[src/rtl/dram_rd_prefetch.sv]
// Burst read prefetcher: turns one (address, length) request into back-to-back single-word
// DRAM reads and buffers returned words in a small FIFO drained over a valid/ready stream.
// Reads are only issued while FIFO space is guaranteed for every outstanding return.
module dram_rd_prefetch #(
  parameter int unsigned DATA_WIDTH = 32,
  parameter int unsigned ADDR_WIDTH = 18,
  parameter int unsigned LEN_WIDTH  = 10,
  parameter int unsigned FIFO_DEPTH = 8
) (
  input  logic                  clk,
  input  logic                  srstn,
  // Burst request
  input  logic                  req_valid,
  output logic                  req_ready,
  input  logic [ADDR_WIDTH-1:0] req_addr,
  input  logic [LEN_WIDTH-1:0]  req_len,
  // DRAM read port
  output logic                  dram_en_rd,
  output logic [ADDR_WIDTH-1:0] dram_addr_rd,
  input  logic                  dram_valid,
  input  logic [DATA_WIDTH-1:0] dram_data_rd,
  // Consumer stream
  output logic                  out_valid,
  input  logic                  out_ready,
  output logic [DATA_WIDTH-1:0] out_data,
  output logic                  out_last,
  // Status
  output logic                  busy,
  output logic                  done,
  output logic                  err
);

  localparam int unsigned PtrW = $clog2(FIFO_DEPTH);
  localparam int unsigned CntW = PtrW + 1;
  localparam logic [CntW:0] DepthC = (CntW + 1)'(FIFO_DEPTH);

  typedef enum logic [1:0] {StIdle, StIssue, StDrain} state_e;

  state_e                state_q, state_d;
  logic [ADDR_WIDTH-1:0] addr_q, addr_d;
  logic [LEN_WIDTH-1:0]  len_q, len_d;
  logic [LEN_WIDTH-1:0]  remain_q, remain_d;
  logic [LEN_WIDTH-1:0]  popped_q, popped_d;
  logic [CntW-1:0]       outst_q, outst_d;
  logic [CntW-1:0]       count_q, count_d;
  logic [PtrW-1:0]       wr_ptr_q, rd_ptr_q;
  logic                  done_q, done_d;
  logic                  err_q, err_d;
  logic [DATA_WIDTH-1:0] mem_q [FIFO_DEPTH];

  logic          accept, issue, push, pop, stray, credit, last_head;
  logic [CntW:0] occupancy;

  // Credit: buffered words plus reads still in flight must leave room for one more
  assign occupancy = {1'b0, count_q} + {1'b0, outst_q};
  assign credit    = occupancy < DepthC;

  assign req_ready = (state_q == StIdle) && !done_q;
  assign accept    = req_valid && req_ready;
  assign issue     = (state_q == StIssue) && credit;
  // A return with nothing outstanding is not ours (e.g. in flight across a reset)
  assign push      = dram_valid && (outst_q != '0);
  assign stray     = dram_valid && (outst_q == '0);
  assign out_valid = count_q != '0;
  assign pop       = out_valid && out_ready;
  assign last_head = popped_q == (len_q - LEN_WIDTH'(1));

  assign dram_en_rd   = issue;
  assign dram_addr_rd = issue ? addr_q : '0;
  assign out_data     = out_valid ? mem_q[rd_ptr_q] : '0;
  assign out_last     = out_valid && last_head;
  // done_q covers the pulse cycle, which is still part of the busy window
  assign busy         = (state_q != StIdle) || done_q;
  assign done         = done_q;
  assign err          = err_q;

  // Burst sequencing: accept, issue one word per credited cycle, wait for the final pop
  always_comb begin
    state_d  = state_q;
    addr_d   = addr_q;
    len_d    = len_q;
    remain_d = remain_q;
    done_d   = 1'b0;
    case (state_q)
      StIdle: begin
        if (accept) begin
          addr_d   = req_addr;
          len_d    = req_len;
          remain_d = req_len;
          if (req_len == '0) begin
            done_d = 1'b1;
          end else begin
            state_d = StIssue;
          end
        end
      end
      StIssue: begin
        if (issue) begin
          addr_d   = addr_q + ADDR_WIDTH'(1);
          remain_d = remain_q - LEN_WIDTH'(1);
          if (remain_q == LEN_WIDTH'(1)) begin
            state_d = StDrain;
          end
        end
      end
      StDrain: begin
        if (pop && last_head) begin
          state_d = StIdle;
          done_d  = 1'b1;
        end
      end
      default: state_d = StIdle;
    endcase
  end

  // Occupancy counters, popped-word index and sticky error
  always_comb begin
    outst_d  = outst_q;
    count_d  = count_q;
    popped_d = popped_q;
    err_d    = err_q | stray;
    if (issue && !push) begin
      outst_d = outst_q + CntW'(1);
    end else if (!issue && push) begin
      outst_d = outst_q - CntW'(1);
    end
    if (push && !pop) begin
      count_d = count_q + CntW'(1);
    end else if (!push && pop) begin
      count_d = count_q - CntW'(1);
    end
    if (accept) begin
      popped_d = '0;
    end else if (pop) begin
      popped_d = popped_q + LEN_WIDTH'(1);
    end
  end

  // Control and counter state
  always_ff @(posedge clk or negedge srstn) begin
    if (!srstn) begin
      state_q  <= StIdle;
      addr_q   <= '0;
      len_q    <= '0;
      remain_q <= '0;
      popped_q <= '0;
      outst_q  <= '0;
      count_q  <= '0;
      wr_ptr_q <= '0;
      rd_ptr_q <= '0;
      done_q   <= 1'b0;
      err_q    <= 1'b0;
    end else begin
      state_q  <= state_d;
      addr_q   <= addr_d;
      len_q    <= len_d;
      remain_q <= remain_d;
      popped_q <= popped_d;
      outst_q  <= outst_d;
      count_q  <= count_d;
      done_q   <= done_d;
      err_q    <= err_d;
      if (push) begin
        wr_ptr_q <= wr_ptr_q + PtrW'(1);
      end
      if (pop) begin
        rd_ptr_q <= rd_ptr_q + PtrW'(1);
      end
    end
  end

  // FIFO storage; no reset needed since out_data is masked while empty
  always_ff @(posedge clk) begin
    if (push) begin
      mem_q[wr_ptr_q] <= dram_data_rd;
    end
  end

endmodule

[config.mk]
export PLATFORM = ihp-sg13g2
export DESIGN_NAME = dram_rd_prefetch
export DESIGN_NICKNAME = d
export VERILOG_FILES = /design/src/rtl/dram_rd_prefetch.sv
export SDC_FILE = /design/constraint.sdc
export NUM_CORES = 1
export LEC_CHECK = 0
export BUFFER_PORTS_ARGS = -buffer_cell sg13g2_buf_2
export CORE_MARGIN = 20
export CORE_UTILIZATION = 50
export CTS_BUF_LIST = sg13g2_buf_8
export CTS_CLUSTER_DIAMETER = 30
export DETAILED_ROUTE_END_ITERATION = 7
export HOLD_SLACK_MARGIN = 0.12
export PLACE_DENSITY = 0.7
export SYNTH_ARGS = -nofsm -noshare
export SYNTH_HDL_FRONTEND = slang
export SYNTH_SLANG_ARGS = --single-unit
[constraint.sdc]
create_clock -name clk -period 1.3 [get_ports clk]
set_input_delay 0.26 -clock clk [delete_from_list [all_inputs] [get_ports clk]]
set_output_delay 0.26 -clock clk [all_outputs]
set_load 0.02 [all_outputs]
==> results.sh, run 1 <==
export IMPL_root_buffer="buf_8"
export IMPL_multi_input_area_um2=11800
export IMPL_worstPathCellList="buf_1 > o21ai_1 > nor2b_1 > o21ai_1 > nor4_2 > and3_2 > buf_8"
export IMPL_fin_util_pct=69.3
export IMPL_wirelength_um=52400
export IMPL_hold_viol=0
export IMPL_antenna_found_initial=0
export IMPL_antenna_cells=0
export IMPL_criticalPathCategory="flop to output port"
export IMPL_cp_data_arrival_time_ns=1.42
export IMPL_coreArea_um2=55800
export IMPL_vias_per_cell=5.64
export IMPL_synth_area_um2=28400
export IMPL_clk_pin_slew_ns=0.03
export IMPL_p_leak_nw=1450
export IMPL_grt_pass1_wl_um=80200
export IMPL_cts_sinks=322
export IMPL_drt_iter0_drc=393
export IMPL_clock_tree_buffer_depth=3
export IMPL_cp_slowest_cell="dfrbpq_1"
export IMPL_chipHeight_um=278
export IMPL_synth_cell_types=34
export IMPL_first_pass_iters=5
export IMPL_antenna_left=0
export IMPL_drv_fanout=1
export IMPL_critPathTopFamily="simple AND/OR/NAND/NOR gates"
export IMPL_post_dp_cell_area_um2=32700
export IMPL_fill_cells=2314
export IMPL_num_rows=62
export IMPL_fmax_mhz=597
export IMPL_postSynthCellCount=1239
export IMPL_grt_pass1_vias=11600
export IMPL_clock_skew_ns=0.0108
export IMPL_synthToLayoutAreaGrowth_pct=36.0
export IMPL_synth_warnings=1
export IMPL_cp_common_cell="o21ai_1"
export IMPL_dieWidth_um=278
export IMPL_start_kind="flop"
export IMPL_setup_viol=56
export IMPL_vias=10700
export IMPL_h_tree_depth=4
export IMPL_grt_usage_pct=8.66
export IMPL_yosysSeqAreaShare_pct=55.5
export IMPL_wirelength_metal2_um=28700
export IMPL_drc_errors=0
export IMPL_hp_class="primary input to asynchronous set/reset pin"
export IMPL_wl_metal4_um=672
export IMPL_powerDensity_nw_per_um2=1330
export IMPL_initial_utilization_pct=50.9
export IMPL_rsz0062_at_grt="true"
export IMPL_ios=122
export IMPL_io_buffers=121
export IMPL_dp_hpwl_um=37400
export IMPL_metal3_length_um=23000
export IMPL_path_buf_inv=2
export IMPL_avgSynthCellArea_um2=22.9
export IMPL_drive_gt1_share_pct=27.1
export IMPL_detail_route_wl_per_cell_um=27.7
export IMPL_taps=0
export IMPL_post_route_period_util_pct=129
export IMPL_slew_violations=0
export IMPL_status="finished, violations left"
export IMPL_ys_ff_latch=322
export IMPL_period_minus_slack_ns=1.68
export IMPL_max_stage_delay_ns=0.18
export IMPL_drv_cap=0
export IMPL_gr_total_overflow=0
export IMPL_fin_ws_ns=-0.376
export IMPL_relSlewSlack_pct=89.3
export IMPL_vdd_ir_drop_worst_v=0.0177
export IMPL_post_route_cell_area_um2=38700
export IMPL_die_area_um2=77500
export IMPL_nets=1887
export IMPL_tightest_slew_ns=0.268
export IMPL_cts_tree="done"
export IMPL_path_max_fanout=5
export IMPL_grt_max_degree=17
export IMPL_place_congestion=0.488
export IMPL_numCtsBuffers=107
export IMPL_end_kind="output port"
export IMPL_worstPathRequired_ns=1.04
export IMPL_layout_area_seq_um2=15800
export IMPL_violations="fanout limit, setup timing"
export IMPL_insertion_delay_ns=0.34
-- registers in the layout (all words and copies together), names as in the netlist --
signal and flops:
mem_q 256, addr_q 18, len_q 10, popped_q 10, remain_q 10, count_q 4
outst_q 4, rd_ptr_q 3, wr_ptr_q 3, state_q 2, done 1, err 1
-- worst paths after layout --
kind                       slack (ns)  startpoint  cells past startpoint           to
max                             -0.38    len_q[0]                      7     out_last
min                              0.15       srstn                      1   addr_q[15]
max reg2reg                     -0.03    len_q[0]                      8         done
min reg2reg                      0.30         err                      1          err
max in group asynchronous        0.73       srstn                      3  wr_ptr_q[1]
min in group clk                 0.15  req_len[9]                      2     len_q[9]
-- cells by family after synthesis --
logic type	share of synthesized area [%]
and+or+nand+nor	7.85
other	0.0255
AOI/OAI and AO/OA	5.19
DFF	55.5
buffers and inverters	4.34
muxes	25.8
xor gates and xnor gates	1.33
-- cell usage after synthesis (all sizes together) --
| master | count | area share, % |
|---|---|---|
| a21o | 12 | 0.54 |
| a21oi | 61 | 1.9 |
| a221oi | 1 | 0.051 |
| a22oi | 21 | 0.80 |
| and2 | 31 | 0.99 |
| and3 | 6 | 0.27 |
| and4 | 6 | 0.31 |
| buf | 131 | 3.8 |
| dfrbpq | 322 | 56 |
| inv | 26 | 0.50 |
| mux2 | 269 | 17 |
| mux4 | 64 | 8.6 |
| nand2 | 54 | 1.4 |
| nand2b | 42 | 1.3 |
| nand3 | 18 | 0.57 |
| nand3b | 1 | 0.045 |
| nand4 | 7 | 0.27 |
| nor2 | 36 | 0.93 |
| nor2b | 14 | 0.46 |
| nor3 | 13 | 0.42 |
| nor4 | 14 | 0.69 |
| o21ai | 58 | 1.9 |
| or2 | 4 | 0.13 |
| or4 | 1 | 0.051 |
| tiehi | 1 | 0.026 |
| xnor2 | 17 | 0.87 |
| xor2 | 9 | 0.46 |
-- area by class of cell --
type / count / share of cell area (%)
sequential: 322 / 40.8
multi-input combinational: 759 / 30.5
timing repair buffer: 350 / 14.9
clock buffer: 128 / 7.81
tie: 256 / 4.81
clock inverter: 49 / 0.793
inverter: 26 / 0.399
-- through the flow --
| stage | total power [mW] | worst slack (ns) | hold WS [ns] | setup TNS [ns] | instances |
|---|---|---|---|---|---|
| final | 51.3 | -0.376 | 0.152 | -11.96 | 1890 |
| after global routing | 53.4 | -0.462 | 0.121 | -21.23 | 1890 |
| after CTS | 49.8 | -0.368 | 0.124 | -13.86 | 1875 |
| after detailed placement | 35.6 | -0.317 | 0.288 | -2.91 | 1679 |
| after global placement | 35.2 | -0.0692 | 0.295 | -0.987 | 1677 |
| after floorplan | 30.6 | -0.0815 | 0.269 | -1.65 | 1494 |
-- power by group --
| part | internal, mW | switching, mW |
|---|---|---|
| clock network | 7.32 | 3.52 |
| registers | 19.7 | 1.72 |
| logic | 12.1 | 6.93 |
| total | 39.1 | 12.2 |
-- cell usage in the layout (no fill, tap or decap), types with 9 or more instances in the layout --
master    count
dfrbpq_1    313
mux2_1      267
tiehi       256
buf_8       225
buf_2       116
buf_1        76
mux4_1       64
o21ai_1      58
inv_1        52
nand2b_1     40
a21oi_2      35
nand2_1      35
nor2_1       34
buf_16       31
and2_1       27
a21oi_1      26
buf_4        24
inv_2        22
a22oi_1      21
nand2_2      19
nand3_1      18
xnor2_1      17
a21o_1       12
nor2b_1      11
xor2_1        9
dfrbpq_2      9
-- what timing repair did --
action                                  4_1_cts  5_1_grt
hold buffers                                  1        5
gates resized for setup                     149      110
endpoints found under the setup margin       70      281
setup buffers                                20       18
pin swaps                                    42       27
hold endpoints to repair                      1        5
-- layer usage --
metal   global-route usage, %  part of all wire [%]
Metal2                   21.2                    55
Metal3                   14.2                    44
Metal4                 0.0111                   1.3
Metal5                      0                     0
Note: power is estimated with default switching activity, not from simulation.
==> inputs of run 2 (changes only) <==
Settings changed: PLACE_DENSITY 0.7 to unset, PLACE_DENSITY_LB_ADDON set to 0.12.
==> run 2 against run 1 <==
The flow still finishes with violations (fanout limit, setup timing). Utilization up 0.27 points. Highest routed layer unchanged. Largest power group unchanged. Fmax rose by 0.87%. Worst hold slack better by 0.00059 ns. Count of clock-buffer cells in the layout increased by 12. Worst setup slack improved by 0.015 ns. Largest cell class unchanged. Die area stayed put.
==> results.sh, run 2 (synthesis results as in run 1) <==
export IMPL_setup_viol=56
export IMPL_clock_tree_buffer_depth=3
export IMPL_io_buffers=121
export IMPL_synthToLayoutAreaGrowth_pct=36.6
export IMPL_fin_ws_ns=-0.361
export IMPL_post_route_period_util_pct=128
export IMPL_r2r_start="len_q[0]"
export IMPL_wl_metal4_um=625
export IMPL_final_common_cell="dfrbpq_1"
export IMPL_clock_skew_ns=0.0144
export IMPL_vias_per_cell=5.56
export IMPL_final_cells=1923
export IMPL_grt_busiest_layer="Metal2"
export IMPL_drv_fanout=1
export IMPL_h_tree_depth=4
export IMPL_powerDensity_nw_per_um2=1330
export IMPL_antenna_cells=0
export IMPL_wirelength_metal2_um=27200
export IMPL_initial_utilization_pct=50.9
export IMPL_end_kind="output port"
export IMPL_grt_max_degree=17
export IMPL_timing_rr_end="state_q[1]"
export IMPL_num_rows=62
export IMPL_cts_sinks=322
export IMPL_rsz0062_at_grt="true"
export IMPL_period_minus_slack_ns=1.66
export IMPL_taps=0
export IMPL_slew_violations=0
export IMPL_drc_errors=0
export IMPL_layout_common_cells="315 x dfrbpq_1, 267 x mux2_1, 256 x tiehi, 231 x buf_8, 124 x buf_2"
export IMPL_first_pass_iters=4
export IMPL_hold_viol=0
export IMPL_antenna_found_initial=0
export IMPL_p_leak_nw=1430
export IMPL_drt_iter0_drc=387
export IMPL_multi_input_area_um2=11800
export IMPL_grt_pass1_wl_um=78700
export IMPL_detail_route_wl_per_cell_um=26.9
export IMPL_vdd_ir_drop_worst_v=0.0263
export IMPL_metal3_length_um=24000
export IMPL_reg2reg_slack_ns=-0.09
export IMPL_antenna_left=0
export IMPL_gr_usage_metal3_pct=14.8
export IMPL_wirelength_um=51800
export IMPL_dieWidth_um=278
export IMPL_layout_area_seq_um2=15800
export IMPL_r2r_cells=9
export IMPL_largest_register_ffs=256
export IMPL_cp_data_arrival_time_ns=1.40
export IMPL_post_dp_cell_area_um2=32700
export IMPL_relSlewSlack_pct=89.2
export IMPL_numCtsBuffers=115
export IMPL_insertion_delay_ns=0.35
export IMPL_globalRoutemetal2Util_pct=19.9
export IMPL_placed_cells=1669
export IMPL_chipHeight_um=278
export IMPL_dp_hpwl_um=36300
export IMPL_status="finished, violations left"
export IMPL_fill_cells=2386
export IMPL_post_route_cell_area_um2=38800
export IMPL_nets=1905
export IMPL_gr_total_overflow=0
export IMPL_coreArea_um2=55800
export IMPL_grt_usage_pct=8.55
export IMPL_tightest_slew_ns=0.270
export IMPL_drv_cap=0
export IMPL_cts_tree="done"
export IMPL_root_buffer="buf_8"
export IMPL_dp_slack_ns=-0.134
export IMPL_hold_path_cell_count=2
export IMPL_worstPathRequired_ns=1.04
export IMPL_violations="fanout limit, setup timing"
export IMPL_final_setup_tns_ns=-11.73
export IMPL_fin_util_pct=69.6
export IMPL_hp_class="primary input to flop"
export IMPL_drive_gt1_share_pct=26.8
export IMPL_start_kind="flop"
export IMPL_fmax_mhz=602
export IMPL_use_metal4_pct=0
export IMPL_criticalPathCategory="flop to output port"
export IMPL_clk_pin_slew_ns=0.03
export IMPL_hold_end="len_q[2]"
export IMPL_worstHoldStart="req_len[2]"
export IMPL_grt_pass1_vias=11700
export IMPL_die_area_um2=77500
export IMPL_place_congestion=0.498
export IMPL_regMostFlops="mem_q"
export IMPL_path_max_fanout=8
export IMPL_ios=122
export IMPL_top_regs="mem_q (256), addr_q (18)"
export IMPL_vias=10700
run 2: cell types whose count changed in the layout (fill, tap and decap cells not counted), sizes merged:
cell	change
dlygate4sd3	+1
inv	+11
buf	+21
run 2: through the flow:
stage / hold slack (ns) / power [mW]
floorplan: 0.269 / 30.6
global placement: 0.288 / 35.4
detailed placement: 0.295 / 35.6
CTS: 0.124 / 50.0
global route: 0.124 / 53.5
finish: 0.152 / 51.4
run 2: what timing repair did:
action                                  CTS  global route
setup buffers                            15            37
hold buffers                              5             2
endpoints found under the setup margin   62           272
resized for setup                       113           101
endpoints found under the hold margin     5             2
pin swaps                                31            35
gates cloned                              0             0
run 2: worst max-delay path, stage by stage, from the launching register on:
cell	delay [ns]
dfrbpq_2	0.18
nor4_2	0.17
buf_8	0.12
xnor2_1	0.09
a221oi_1	0.10
nor4_2	0.13
and3_2	0.18
buf_8	0.08
run 2: area by class of cell:
type / count / share of cell area (%)
clock buffer: 140 / 8.51
tie: 256 / 4.79
sequential: 322 / 40.7
multi-input combinational: 759 / 30.3
inverter: 26 / 0.365
clock inverter: 60 / 1.02
timing repair buffer: 360 / 14.3
run 2: worst max-delay path by stage:
stage                            from      endpoint  slack, ns  depth (start not counted)
after floorplan           rd_ptr_q[0]  out_data[22]      -0.08                          6
after global placement     count_q[2]  out_data[16]      -0.11                          5
after detailed placement   count_q[2]  out_data[16]      -0.13                          5
after CTS                    len_q[0]      out_last      -0.39                          7
after global routing         len_q[0]      out_last      -0.47                          7
final                        len_q[0]      out_last      -0.36                          7
run 2: power by group:
| group | internal [mW] | switching (mW) | total, mW |
|---|---|---|---|
| registers | 19.7 | 1.69 | 21.3 |
| clock network | 8.04 | 3.76 | 11.8 |
| logic | 11.5 | 6.81 | 18.3 |
| total | 39.2 | 12.3 | 51.4 |
run 2: metal layers:
layer	vias to the layer above	share of wire (%)
Metal5	-	0
Metal4	0	1.2
Metal3	95	46
Metal2	4820	52
Metal1	5768	-
==> inputs of run 3 (changes only) <==
Clock period 1.3 ns to 1.44 ns, I/O delays scaled along.
==> run 3 against run 2 <==
The flow still finishes with violations (fanout limit, setup timing). Sequential power shrank 9%. Clock power shrank 16%. Worst hold slack gained 0.020 ns. Critical path type unchanged. Critical endpoint unchanged. Largest cell class unchanged.
==> results.sh, run 3 (synthesis results as in run 1) <==
export IMPL_status="finished, violations left"
export IMPL_violations="fanout limit, setup timing"
export IMPL_drt_iter0_drc=389
export IMPL_vias_per_cell=5.67
export IMPL_r2r_cells=6
export IMPL_timing_rr_end="state_q[1]"
export IMPL_die_area_um2=77500
export IMPL_drc_errors=0
export IMPL_ios=122
export IMPL_wl_metal4_um=645
export IMPL_antenna_cells=0
export IMPL_vdd_ir_drop_worst_v=0.0205
export IMPL_gr_total_overflow=0
export IMPL_wirelength_um=51100
export IMPL_regMostFlops="mem_q"
export IMPL_start_kind="flop"
export IMPL_chipHeight_um=278
export IMPL_dp_slack_ns=-0.0234
export IMPL_layout_common_cells="313 x dfrbpq_1, 267 x mux2_1, 256 x tiehi, 209 x buf_8, 113 x buf_2"
export IMPL_taps=0
export IMPL_dieWidth_um=278
export IMPL_grt_pass1_wl_um=78900
export IMPL_design_power_total_mw=44.5
export IMPL_nets=1844
export IMPL_globalRoutemetal2Util_pct=20.8
export IMPL_fill_cells=2465
export IMPL_r2r_start="len_q[3]"
export IMPL_post_dp_cell_area_um2=32300
export IMPL_place_congestion=0.492
export IMPL_crit_path_start="len_q[3]"
export IMPL_grt_busiest_layer="Metal2"
export IMPL_num_rows=62
export IMPL_synthToLayoutAreaGrowth_pct=31.3
export IMPL_clock_tree_buffer_depth=3
export IMPL_metal3_length_um=22700
export IMPL_slew_violations=0
export IMPL_hold_viol=0
export IMPL_gr_usage_metal3_pct=14.1
export IMPL_tightest_slew_ns=0.374
export IMPL_setup_viol=52
export IMPL_antenna_left=0
export IMPL_endpoint="out_last"
export IMPL_path_max_fanout=5
export IMPL_relSlewSlack_pct=85.1
export IMPL_drv_cap=0
export IMPL_drv_fanout=1
export IMPL_top_regs="mem_q (256), addr_q (18)"
export IMPL_hp_class="primary input to flop"
export IMPL_use_metal4_pct=0.0390
export IMPL_insertion_delay_ns=0.34
export IMPL_cts_sinks=322
export IMPL_vias=10500
export IMPL_criticalPathCategory="flop to output port"
export IMPL_numCtsBuffers=113
export IMPL_fmax_mhz=571
export IMPL_clk_pin_slew_ns=0.02
export IMPL_grt_max_degree=17
export IMPL_root_buffer="buf_8"
export IMPL_drive_gt1_share_pct=24.8
export IMPL_rsz0062_at_grt="true"
export IMPL_largest_register_ffs=256
export IMPL_end_kind="output port"
export IMPL_powerDensity_nw_per_um2=1190
export IMPL_worstPathRequired_ns=1.15
export IMPL_fin_ws_ns=-0.311
export IMPL_dp_hpwl_um=36700
export IMPL_detail_route_wl_per_cell_um=27.7
export IMPL_p_leak_nw=1490
export IMPL_period_minus_slack_ns=1.75
export IMPL_initial_utilization_pct=50.9
export IMPL_grt_usage_pct=8.57
export IMPL_cp_data_arrival_time_ns=1.46
export IMPL_h_tree_depth=4
export IMPL_post_route_period_util_pct=122
export IMPL_final_common_cell="dfrbpq_1"
export IMPL_grt_pass1_vias=11500
export IMPL_io_buffers=121
export IMPL_hold_ws_ns=0.172
export IMPL_wirelength_metal2_um=27700
export IMPL_clock_skew_ns=0.0122
export IMPL_first_pass_iters=4
export IMPL_post_route_cell_area_um2=37300
export IMPL_coreArea_um2=55800
export IMPL_cts_tree="done"
export IMPL_reg2reg_slack_ns=0.09
export IMPL_antenna_found_initial=0
[run 3: changes by cell type in the layout (fill, tap and decap cells not counted), moves of 3 or more]
cell / previous run / this run
inv_2: 29 / 22
a21oi_1: 29 / 34
buf_1: 95 / 72
dlygate4sd3_1: 7 / 1
inv_1: 54 / 51
buf_16: 28 / 16
buf_4: 15 / 20
buf_2: 124 / 113
buf_8: 231 / 209
a21oi_2: 32 / 27
[run 3: area by class of cell]
| type | instances | area, um^2 | area share (%) |
|---|---|---|---|
| clock buffer | 130 | 3070 | 8.22 |
| clock inverter | 49 | 318 | 0.851 |
| inverter | 26 | 142 | 0.379 |
| multi-input combinational | 759 | 11700 | 31.4 |
| sequential | 322 | 15800 | 42.3 |
| tie | 256 | 1860 | 4.98 |
| timing repair buffer | 301 | 4440 | 11.9 |
[run 3: report_power, final]
| part | switching, mW | internal [mW] |
|---|---|---|
| registers | 1.57 | 17.8 |
| logic | 5.81 | 9.47 |
| clock network | 3.21 | 6.72 |
[run 3: worst min path at each step]
stage          depth (start not counted)        start          end  slack (ns)
2_1_floorplan                          2   addr_q[14]   addr_q[14]        0.27
3_3_place_gp                           2   addr_q[14]   addr_q[14]        0.29
3_5_place_dp                           2  remain_q[6]  remain_q[6]        0.29
4_1_cts                                3   req_len[7]     len_q[7]        0.14
5_1_grt                                3   req_len[7]     len_q[7]        0.12
6_report                               3   req_len[7]     len_q[7]        0.17
[run 3: stage by stage]
| stage | utilization, % | setup TNS, ns | std cells |
|---|---|---|---|
| after floorplan | - | 0 | 1494 |
| after global placement | 57.9 | 0 | 1644 |
| after detailed placement | 57.9 | -0.0607 | 1644 |
| after CTS | 66.2 | -6.90 | 1842 |
| after global routing | 66.9 | -11.89 | 1843 |
| final | 66.9 | -5.42 | 1843 |
[run 3: timing repair]
| action | in CTS | in global routing |
|---|---|---|
| hold endpoints to repair | 1 | 0 |
| gates resized for setup | 128 | 54 |
| pin swaps | 27 | 20 |
| setup endpoints to repair | 58 | 138 |
| setup buffers | 18 | 6 |
| hold buffers | 1 | 0 |
[run 3: layer usage]
| layer | share of wire, % | vias up |
|---|---|---|
| Metal4 | 1.3 | 0 |
| Metal1 | - | 5622 |
| Metal2 | 54 | 4733 |
| Metal3 | 44 | 103 |
| Metal5 | 0 | - |
[run 3: worst max-delay path: stages (launching register included)]
cell      delay, ns
dfrbpq_2       0.18
nor4_2         0.23
buf_2          0.16
and3_1         0.13
buf_1          0.08
nor4_2         0.04
a21o_1         0.12
and3_1         0.10
buf_8          0.08
